**src/rtl/vga_timing_pkg.sv**
```systemverilog
// vga_timing_pkg: 640x480@60 timing constants shared by the sync generator and renderers
package vga_timing_pkg;
  typedef logic [9:0] coord_t;
  localparam int H_DISP = 640, H_FP = 16, H_SYNC = 96, H_BP = 48;
  localparam int V_DISP = 480, V_FP = 10, V_SYNC = 2, V_BP = 33;
  localparam int H_TOTAL = H_DISP + H_FP + H_SYNC + H_BP;
  localparam int V_TOTAL = V_DISP + V_FP + V_SYNC + V_BP;
  localparam int H_SYNC_START = H_DISP + H_FP;
  localparam int H_SYNC_END = H_SYNC_START + H_SYNC - 1;
  localparam int V_SYNC_START = V_DISP + V_FP;
  localparam int V_SYNC_END = V_SYNC_START + V_SYNC - 1;
  function automatic coord_t wrap_inc(input coord_t q, input coord_t last);
    return (q == last) ? '0 : q + 10'd1;
  endfunction
endpackage

```
**src/rtl/pixel_tick_gen.sv**
```systemverilog
// pixel_tick_gen: one-clk strobe every CLK_DIV clocks marking a pixel period
module pixel_tick_gen #(
  parameter int CLK_DIV = 4
) (
  input  logic clk,
  input  logic reset,
  output logic p_tick
);
  localparam int W = (CLK_DIV > 2) ? $clog2(CLK_DIV) : 1;
  localparam logic [W-1:0] LAST = W'(CLK_DIV - 1);
  logic [W-1:0] div_q;
  always_ff @(posedge clk or posedge reset)
    if (reset) div_q <= '0;
    else div_q <= (div_q == LAST) ? '0 : div_q + W'(1);
  assign p_tick = div_q == LAST;
endmodule

```
**src/rtl/vga_sync_gen.sv**
```systemverilog
// vga_sync_gen: VGA pixel counters, syncs and visible-area flag, all registered or decoded from registers
module vga_sync_gen #(
  parameter int CLK_DIV = 4,
  parameter int H_DISP = vga_timing_pkg::H_DISP,
  parameter int H_FP = vga_timing_pkg::H_FP,
  parameter int H_SYNC = vga_timing_pkg::H_SYNC,
  parameter int H_BP = vga_timing_pkg::H_BP,
  parameter int V_DISP = vga_timing_pkg::V_DISP,
  parameter int V_FP = vga_timing_pkg::V_FP,
  parameter int V_SYNC = vga_timing_pkg::V_SYNC,
  parameter int V_BP = vga_timing_pkg::V_BP
) (
  input  logic       clk,
  input  logic       reset,
  output logic       p_tick,
  output logic [9:0] pixel_x,
  output logic [9:0] pixel_y,
  output logic       video_on,
  output logic       hsync,
  output logic       vsync,
  output logic       frame_tick
);
  import vga_timing_pkg::*;
  localparam coord_t H_LAST = coord_t'(H_DISP + H_FP + H_SYNC + H_BP - 1);
  localparam coord_t V_LAST = coord_t'(V_DISP + V_FP + V_SYNC + V_BP - 1);
  localparam coord_t H_VIS = coord_t'(H_DISP);
  localparam coord_t V_VIS = coord_t'(V_DISP);
  localparam coord_t HS_START = coord_t'(H_DISP + H_FP);
  localparam coord_t HS_END = coord_t'(H_DISP + H_FP + H_SYNC - 1);
  localparam coord_t VS_START = coord_t'(V_DISP + V_FP);
  localparam coord_t VS_END = coord_t'(V_DISP + V_FP + V_SYNC - 1);
  coord_t h_q, v_q, h_d, v_d;
  logic h_end;
  pixel_tick_gen #(.CLK_DIV(CLK_DIV)) u_tick (
    .clk(clk),
    .reset(reset),
    .p_tick(p_tick)
  );
  always_comb begin
    h_end = p_tick && (h_q == H_LAST);
    h_d = p_tick ? wrap_inc(h_q, H_LAST) : h_q;
    v_d = h_end ? wrap_inc(v_q, V_LAST) : v_q;
  end
  // syncs decode the next-state counters so they change on the same edge as pixel_x/pixel_y
  always_ff @(posedge clk or posedge reset)
    if (reset) begin
      h_q <= '0;
      v_q <= '0;
      hsync <= 1'b1;
      vsync <= 1'b1;
    end else begin
      h_q <= h_d;
      v_q <= v_d;
      hsync <= !(h_d >= HS_START && h_d <= HS_END);
      vsync <= !(v_d >= VS_START && v_d <= VS_END);
    end
  assign pixel_x = h_q;
  assign pixel_y = v_q;
  assign video_on = (h_q < H_VIS) && (v_q < V_VIS);
  assign frame_tick = h_end && (v_q == V_LAST);
endmodule

```
**config.mk**
```make
export PLATFORM = asap7
export DESIGN_NAME = vga_sync_gen
export DESIGN_NICKNAME = d
export VERILOG_FILES = /design/src/rtl/vga_timing_pkg.sv /design/src/rtl/pixel_tick_gen.sv /design/src/rtl/vga_sync_gen.sv
export SDC_FILE = /design/constraint.sdc
export NUM_CORES = 1
export LEC_CHECK = 0
export ABC_AREA = 1
export ABC_CLOCK_PERIOD_IN_PS = 575
export BUFFER_PORTS_ARGS = -buffer_cell BUFx2_ASAP7_75t_R
export CAP_MARGIN = 10
export CORE_UTILIZATION = 55
export CORNER = TC
export DETAILED_ROUTE_END_ITERATION = 8
export GPL_TIMING_DRIVEN = 0
export PLACE_DENSITY = 0.82
export SYNTH_ARGS = -nofsm -noshare
export SYNTH_HDL_FRONTEND = slang
export SYNTH_SLANG_ARGS = --single-unit
```
**constraint.sdc**
```tcl
# times in ps, capacitances in fF
create_clock -name clk -period 575 [get_ports clk]
set_input_delay 86.25 -clock clk [delete_from_list [all_inputs] [get_ports clk]]
set_output_delay 86.25 -clock clk [all_outputs]
set_load 2 [all_outputs]
```
==> run metrics, run 1 <==
pin count of the biggest net entering global routing 25; drt pass-1 iters 2; clk sinks 24; detailed-route vias per instance 5.45; Nets 226; die width 8.59 um; cell area after synthesis 23.9 um^2; clk slew on worst S/H paths 43 ps; critical path endpoint category output port; Worst EP required 489 ps; I/O Buffers 26; f_max 2650 MHz; std cell rows 24; min Tclk post-route 378 ps; total power 0.0538 mW; most common cell after layout, fill and taps aside INVx1; Synth top area share 0.381; IO Count 27; post-cts sizing count 0; DR WL/cell 1.34 um; dominant cell type by area after synthesis DFFASRHQNx1; nature of the critical path startpoint flop; final critical-path share of the clock period 0.657; total wire length 364 um; Final GP Congestion 0.523; most area-consuming cells after synthesis DFFASRHQNx1 (38%), NOR2x1 (7.3%), NOR2x2 (6.7%); CP Class flop to output port; Die Y 8.59 um; Cells after Synth 170; Crit Path Max Fanout 8; Initial Util 0.563; diode count 0; fraction of layout cells with a size suffix above 1 0.350; WP data arrival 291 ps; GRT overflow 0; fillers 253; area of the multi-input gates 13.1 um^2; first-pass GRT wire length 609 um; Reg area 9.10 um^2; Worst Skew 5.04 ps; # DRC 0; vias in the first global route 1438; H-tree lvl count 1; leakage 22.1 nW; final hold viol count 0; VDD IR max 713 uV; Die ar. 73.7 um^2; hold buffers post-CTS 0; CTS Root Cell BUFx2; Antenna Nets Post-Route 0; final instance area 28.4 um^2; dpl cell area 28.2 um^2; cts bufs inserted 3; global-route usage over all layers 0.0644; sequential-to-total area share from yosys stat 0.381; setup TNS 0 ps; number of setup buffers added after CTS 0; First DRT Iteration DRCs 26; most frequent cells in the layout INVx1 (31), BUFx2 (29), DFFASRHQNx1 (24), TIEHIx1 (24), NOR2x1 (20); worst slew pin tran 206 ps; area delta synth->final 19.3%; Core Region 42.3 um^2; # Max-Cap Violations 0; clk buf depth 2; Netlist cell types 25; dpl hpwl 299 um; Rel. slew slack 0.355; Seq cells post-synth 24; PwrDens 1890 nW/um^2; CTS tree built; latest clock arrival within the worst-skew pair 51 ps; final core utilization 0.672; Hold Slack 57.2 ps; Syn. warnings 1; unrepaired setup endpoints after global routing no; status finished, final reports clean; fin. max-slew vios 0; Hold Path Class flop to flop; Final setup viols 0; DR vias 1476; Mean Syn Cell Area 0.140 um^2
-- sequential cells by signal (all words and copies together), names as in the netlist --
name	count
u_tick.div_q	2
vsync	1
hsync	1
pixel_y	10
pixel_x	10
-- stage by stage --
step	setup slack, ps	instances
floorplan	285	193
global placement	263	267
detailed placement	261	267
CTS	197	271
global route	185	271
finish	197	271
-- cell usage after synthesis --
cell,count
NOR2x2,11
INVx2,3
NOR3x2,1
XOR2x1,1
NAND2x1,13
NOR2x1,20
DFFASRHQNx1,24
TIEHIx1,1
OR2x2,2
AOI21x1,7
OAI21x1,6
XOR2x2,8
NOR3x1,5
INVx3,1
INVx1,31
NAND2x2,4
AND3x1,2
AND2x4,1
OA21x2,3
OA211x2,1
AND3x2,1
AND2x2,10
NAND3x2,2
NAND3x1,6
AO21x1,6
-- power breakdown --
part	switching [mW]	internal (mW)	total, mW	leakage (nW)
Clock	0.0157	0.00617	0.0219	0.281
Sequential	0	0.0296	0.0296	3.72
Combinational	0.00211	0.000107	0.00224	18.1
Total	0.0178	0.0359	0.0538	22.1
-- cells by family (layout without fill, tap and decap cells) --
logic type	count (synthesis)	count (layout)	share of synthesized area
XOR/XNOR	9	9	0.0611
buffers and inverters	35	65	0.0672
AO/OA/AOI/OAI	23	23	0.103
other	1	24	0.00183
AND/OR/NAND/NOR	78	78	0.385
flip-flops	24	24	0.381
-- worst max-delay path, cell delays in order, from the launching register on --
cell and delay [ps]:
DFFASRHQNx1 82, NOR2x2 34, NAND3x2 45, NOR2x2 29, AND2x2 27, BUFx2 21
-- layout make-up --
class	instances	area share
multi-input cells	110	0.461
flip-flops and latches	24	0.320
repair buffers	26	0.0666
inverters	35	0.0564
well taps	48	0.0492
tie cells	24	0.0369
clock buffers	3	0.00769
clock inverters	1	0.00256
-- final timing paths --
path	startpoint	end	slack, ps	cells past startpoint
max	u_tick.div_q[0]$_DFF_PP0_	frame_tick	197	5
min	u_tick.div_q[0]$_DFF_PP0_	u_tick.div_q[0]$_DFF_PP0_	57	0
max reg2reg	pixel_x[6]$_DFF_PP0_	vsync$_DFF_PP1_	269	6
min reg2reg	u_tick.div_q[0]$_DFF_PP0_	u_tick.div_q[0]$_DFF_PP0_	57	0
max in group asynchronous	reset	hsync$_DFF_PP1_	412	2
min in group asynchronous	reset	pixel_y[5]$_DFF_PP0_	80	2
-- layer usage --
layer  GRT usage  wire, um  vias up
M4        0.0236        31       17
M1             -         -      591
M7             0         0        -
M6             0         0        0
M5        0.0259        11        0
M3         0.130       184       59
M2         0.134       137      809
No activity file was read; power rests on OpenSTA's default activity.
==> run 2: changes to the inputs <==
- ABC_CLOCK_PERIOD_IN_PS: 575 -> 325
- CORE_UTILIZATION: 55 -> 52
- PLACE_DENSITY: 0.82 -> 0.81
- clock period: 575 -> 325 ps (I/O delays scaled with it)
==> run 2 against run 1 <==
Effect of this change: clock-buffer cell count did not move; clock power is 74% higher; first-iteration DRC count decreased by 65%; power rose by 75%; global-route usage fell by 0.19 points; cell area increased by 2.9%; combinational power increased by 75%; clock skew decreased by 0.58 ps.
==> run metrics, run 2 (synthesis results as in run 1) <==
nature of the critical path startpoint flop; Initial Util 0.550 (-0.0136); std cell rows 24 (unchanged); total wire length 361 um (-0.82%); dpl cell area 28.2 um^2 (unchanged); Max stage delay on crit path 75 ps (-7 ps); CTS Root Cell BUFx2; worst slew pin tran 206 ps (-0.914 ps); combinational power share 0.042 (about the same); Crit Path Max Fanout 5 (-3); Nets 234 (+3.5%); M4 wire len 26 um (-16%); final critical-path share of the clock period 0.960; clk buf depth 2 (unchanged); M2 WL 141 um (+2.9%); vias in the first global route 1401 (-2.6%); most common cell after layout, fill and taps aside INVx1; RR Startpoint u_tick.div_q[1]$_DFF_PP0_; # Max-Cap Violations 0 (unchanged); worst r2r path cells 7 (+1); gr busiest metal M2; Antenna Nets Post-Route 0 (unchanged); final core utilization 0.675 (+0.00290); Global Route M3 Usage 0.129 (-0.000939); clk sinks 24 (unchanged); critical path endpoint category output port; Worst EP required 276 ps (-213 ps); leakage 23.9 nW (+7.8%); sequential share of power 0.556 (+0.005); Rel. slew slack 0.358 (+0.00286); P_int 0.0635 mW (+77%); fraction of layout cells with a size suffix above 1 0.377 (+0.0268); pin count of the biggest net entering global routing 25 (unchanged); part of the power in the clock network 0.403 (-0.004); setup TNS 0 ps (unchanged); area delta synth->final 22.7%; Die Y 8.77 um (+2.2%); diode count 0 (unchanged); final hold viol count 0 (unchanged); global-route usage over all layers 0.0625 (-0.00193); Worst Skew 4.46 ps (-0.585 ps); PwrDens 3220 nW/um^2 (+70%); worst reg-to-reg setup slack 19 ps (-250 ps); Final Worst Setup Slack 13.0 ps (-184 ps); DR WL/cell 1.29 um (-3.7%); # DRC 0 (unchanged); status finished, final reports clean; Hold Path Class input pin to asynchronous set/reset pin; Final setup viols 0 (unchanged); I/O Buffers 26 (unchanged); min Tclk post-route 312 ps; dpl hpwl 295 um (-1.6%); WL M3 179 um (-2.7%); total power 0.0943 mW (+75%); placed insts 267 (unchanged); detailed-route vias per instance 5.31 (-2.5%); first-pass GRT wire length 611 um (+0.33%); final instance area 29.3 um^2 (+2.9%); Final Non-Filler Cells 279 (+3.0%); critical path's slowest cell DFFASRHQNx1; fin. max-slew vios 0 (unchanged); f_max 3210 MHz; critical path cell sequence INVx3 -> NOR2x1 -> NAND3x2 -> NOR2x2 -> AND2x2 -> BUFx2; CTS tree built; Final GP Congestion 0.507 (-3.2%); most frequent cells in the layout INVx1 (31), BUFx2 (29), DFFASRHQNx1 (24), TIEHIx1 (24), NOR2x1 (20); M2 Use GR 0.134 (-0.000652); Die ar. 76.9 um^2 (+4.4%); WP data arrival 263 ps (-28 ps); fillers 254 (+0.40%); clk slew on worst S/H paths 41 ps (-2 ps); sw frac 0.326 (-0.00563); VDD IR max 1270 uV (+78%); First DRT Iteration DRCs 9 (-65%); H-tree lvl count 1 (unchanged); net switching power 0.0308 mW (+72%); latest clock arrival within the worst-skew pair 50 ps (about the same); Core Region 43.4 um^2 (+2.5%); FF-to-FF End vsync$_DFF_PP1_; Hold Slack 44.6 ps (-12.6 ps); GRT overflow 0 (unchanged); drt pass-1 iters 2 (unchanged); IO Count 27 (unchanged); DR vias 1482 (+0.41%); CP Class flop to output port; die width 8.77 um (+2.2%); hold buffers post-CTS 0 (unchanged); M4 track demand over resource 0.0161 (-0.00750); pre-CTS setup slack 20.5 ps (-240 ps); cts bufs inserted 3 (unchanged); unrepaired setup endpoints after global routing no
## run 2: changes by cell type in the layout (fill, tap and decap cells not counted)
cell / delta
NAND3x2: +1
NAND3x1: -1
BUFx3: +8
## run 2: critical path: cells and delay by family, from the launching register on
kind / cells / cell delay (ps)
buffers and inverters: 2 / 40
AND/OR/NAND/NOR: 4 / 96
flip-flops: 1 / 75
## run 2: worst max path at each step
stage	from	endpoint	cells past startpoint
4_1_cts	pixel_x[7]$_DFF_PP0_	frame_tick	5
2_1_floorplan	u_tick.div_q[0]$_DFF_PP0_	vsync$_DFF_PP1_	6
3_5_place_dp	pixel_x[2]$_DFF_PP0_	vsync$_DFF_PP1_	6
5_1_grt	pixel_x[5]$_DFF_PP0_	frame_tick	6
6_report	pixel_x[5]$_DFF_PP0_	frame_tick	6
3_3_place_gp	pixel_x[2]$_DFF_PP0_	vsync$_DFF_PP1_	6
## run 2: final cells by class
type / instances / area [um^2] / area share
Clock buffer: 3 / 0.219 / 0.00747
Tap cell: 48 / 1.40 / 0.0478
Clock inverter: 1 / 0.0729 / 0.00249
Multi-Input combinational cell: 110 / 13.2 / 0.452
Timing Repair Buffer: 34 / 2.60 / 0.0886
Inverter: 35 / 1.60 / 0.0548
Sequential cell: 24 / 9.10 / 0.311
Tie cell: 24 / 1.05 / 0.0359
## run 2: metal layers
metal	part of all wire	vias up
M7	0	-
M1	-	607
M4	0.072	15
M3	0.50	58
M5	0.039	0
M6	0	0
M2	0.39	802
## run 2: power by group through the flow
stage                     Sequential, mW  Combinational [mW]  Clock, mW
final                             0.0524             0.00392     0.0380
after global routing              0.0524             0.00430     0.0409
after CTS                         0.0524             0.00386     0.0391
after detailed placement          0.0545             0.00386          0
after global placement            0.0545             0.00382          0
after floorplan                   0.0545             0.00334          0
## run 2: what timing repair did
| item | 4_1_cts | 5_1_grt |
|---|---|---|
| gates resized for setup | 0 | 1 |
| gates cloned | 0 | 0 |
| setup buffers | 7 | 1 |
| endpoints found under the setup margin | 1 | 1 |
| pin swaps | 1 | 0 |
| endpoints found under the hold margin | 0 | 0 |
==> run 3: changes to the inputs <==
- CORE_UTILIZATION: 52 -> 32
- CTS_CLUSTER_DIAMETER: not set -> 40
- PLACE_DENSITY: 0.81 -> 0.56
- REMOVE_ABC_BUFFERS: not set -> 1
==> run 3 against run 2 <==
Effect of this change: sequential power about the same; first-iteration DRC count increased by 110%; register-to-register slack got worse by 2 ps; clock skew increased by 0.48 ps; worst setup slack improved by 1.6 ps; clock power increased by 23%; largest cell class unchanged; highest routed layer unchanged.
==> run metrics, run 3 (synthesis results as in run 1) <==
fin. max-slew vios 0 (unchanged); nature of the critical path startpoint flop; M2 WL 176 um (+25%); Reg area 9.10 um^2 (unchanged); detailed-route vias per instance 5.02 (-5.4%); pre-CTS setup slack 19.8 ps (-0.765 ps); setup TNS 0 ps (unchanged); clk sinks 24 (unchanged); WL M3 197 um (+10%); Critical Path Stages 5 (-1); status finished, final reports clean; I/O Buffers 26 (unchanged); hold buffers post-CTS 0 (unchanged); area of the multi-input gates 13.2 um^2 (unchanged); # Max-Cap Violations 0 (unchanged); H-tree lvl count 1 (unchanged); drt pass-1 iters 2 (unchanged); PwrDens 3410 nW/um^2 (+5.8%); clk slew on worst S/H paths 42 ps (about the same); f_max 3220 MHz (+0.53%); critical path endpoint category output port; VDD IR max 1110 uV (-13%); vias in the first global route 1467 (+4.7%); cts bufs inserted 3 (unchanged); worst slew pin tran 212 ps (+6.72 ps); Antenna Nets Post-Route 0 (unchanged); critical path's slowest cell DFFASRHQNx1; Final GP Congestion 0.527 (+4.1%); Final Worst Setup Slack 14.6 ps (+1.63 ps); worst r2r path cells 7 (unchanged); cell family with most CP delay flip-flops; Die Y 10.6 um (+21%); # DRC 0 (unchanged); final hold viol count 0 (unchanged); Worst Skew 4.94 ps (+0.478 ps); critical path cell sequence NOR2x1 -> AND2x2 -> INVx1 -> OA211x2 -> BUFx2; most frequent cells in the layout INVx1 (31), BUFx2 (29), DFFASRHQNx1 (24), TIEHIx1 (24), NOR2x1 (20); Initial Util 0.332 (-0.218); dpl hpwl 317 um (+7.8%); area delta synth->final 26.7%; most common cell after layout, fill and taps aside INVx1; Final Non-Filler Cells 298 (+6.8%); M4 wire len 21 um (-19%); die width 10.6 um (+21%); clk buf depth 2 (unchanged); total power 0.103 mW (+9.2%); dpl cell area 28.6 um^2 (+1.4%); Crit Path Max Fanout 4 (-1); Core Region 71.9 um^2 (+66%); Final setup viols 0 (unchanged); First DRT Iteration DRCs 19 (+10); fraction of layout cells with a size suffix above 1 0.390 (+0.0132); leakage 25.1 nW (+5.0%); final instance area 30.2 um^2 (+3.2%); Crit path buffers/inverters 2 (unchanged); Max stage delay on crit path 84 ps (+8 ps); total wire length 406 um (+12%); CTS Root Cell BUFx2; DR WL/cell 1.36 um (+5.3%); pin count of the biggest net entering global routing 25 (unchanged); std cell rows 31 (+29%); WP data arrival 262 ps (-2 ps); placed insts 281 (+5.2%); fillers 401 (+58%); latest clock arrival within the worst-skew pair 50 ps (about the same); final core utilization 0.421 (-0.254); final critical-path share of the clock period 0.955 (-0.00502); DR vias 1497 (+1.0%); Die ar. 113 um^2 (+47%); Hold Slack 44.4 ps (-0.223 ps); first-pass GRT wire length 674 um (+10%); GRT overflow 0 (unchanged); diode count 0 (unchanged); min Tclk post-route 310 ps (-1.63 ps); Rel. slew slack 0.337 (-0.0210); Hold Path Class input pin to asynchronous set/reset pin; global-route usage over all layers 0.0473 (-0.0152); Nets 239 (+2.1%); unrepaired setup endpoints after global routing no; CP Class flop to output port; Worst EP required 276 ps (about the same); CTS tree built; IO Count 27 (unchanged)
==> run 3: cell count changes in the layout (fill, tap and decap cells not counted), sizes merged <==
cell / before / now
BUF: 37 / 43
INV: 36 / 35
==> run 3: worst reg2reg max path: cells and delay by family (launching register included) <==
kind	cells	stage delay [ps]
buffers and inverters	1	35
DFF	1	76
xor gates and xnor gates	1	49
and+or+nand+nor	5	134
==> run 3: final cells by class <==
cell class,instances,area share
Inverter,35,0.0531
Timing Repair Buffer,39,0.100
Tie cell,24,0.0347
Multi-Input combinational cell,110,0.438
Tap cell,62,0.0598
Sequential cell,24,0.301
Clock buffer,4,0.0130
==> run 3: path summary, 6_finish.rpt <==
kind                                            from                         to  slack, ps
max                             pixel_y[6]$_DFF_PP0_                   video_on         15
min                                            reset       pixel_x[0]$_DFF_PP0_         44
max reg2reg                u_tick.div_q[1]$_DFF_PP0_            vsync$_DFF_PP1_         17
min reg2reg                u_tick.div_q[0]$_DFF_PP0_  u_tick.div_q[0]$_DFF_PP0_         72
max in group asynchronous                      reset            hsync$_DFF_PP1_        194
min in group clk           u_tick.div_q[0]$_DFF_PP0_  u_tick.div_q[0]$_DFF_PP0_         72
==> run 3: layer usage <==
layer  global-route usage  up-vias  share of wire
M2                  0.105      827           0.43
M3                 0.0988       38           0.49
M4                 0.0144       16          0.052
M7                      0        -              0
M1                      -      616              -
M5                 0.0109        0          0.025
M6                      0        0              0
==> run 3: power by group <==
part | internal, mW | switching (mW)
clock network | 0.0199 | 0.0268
logic | 0.000190 | 0.00373
registers | 0.0524 | 0
==> run 3: repair_timing <==
action	in CTS	in global routing
resized for setup	1	0
setup buffers	6	7
setup endpoints to repair	1	3
pin swaps	1	1
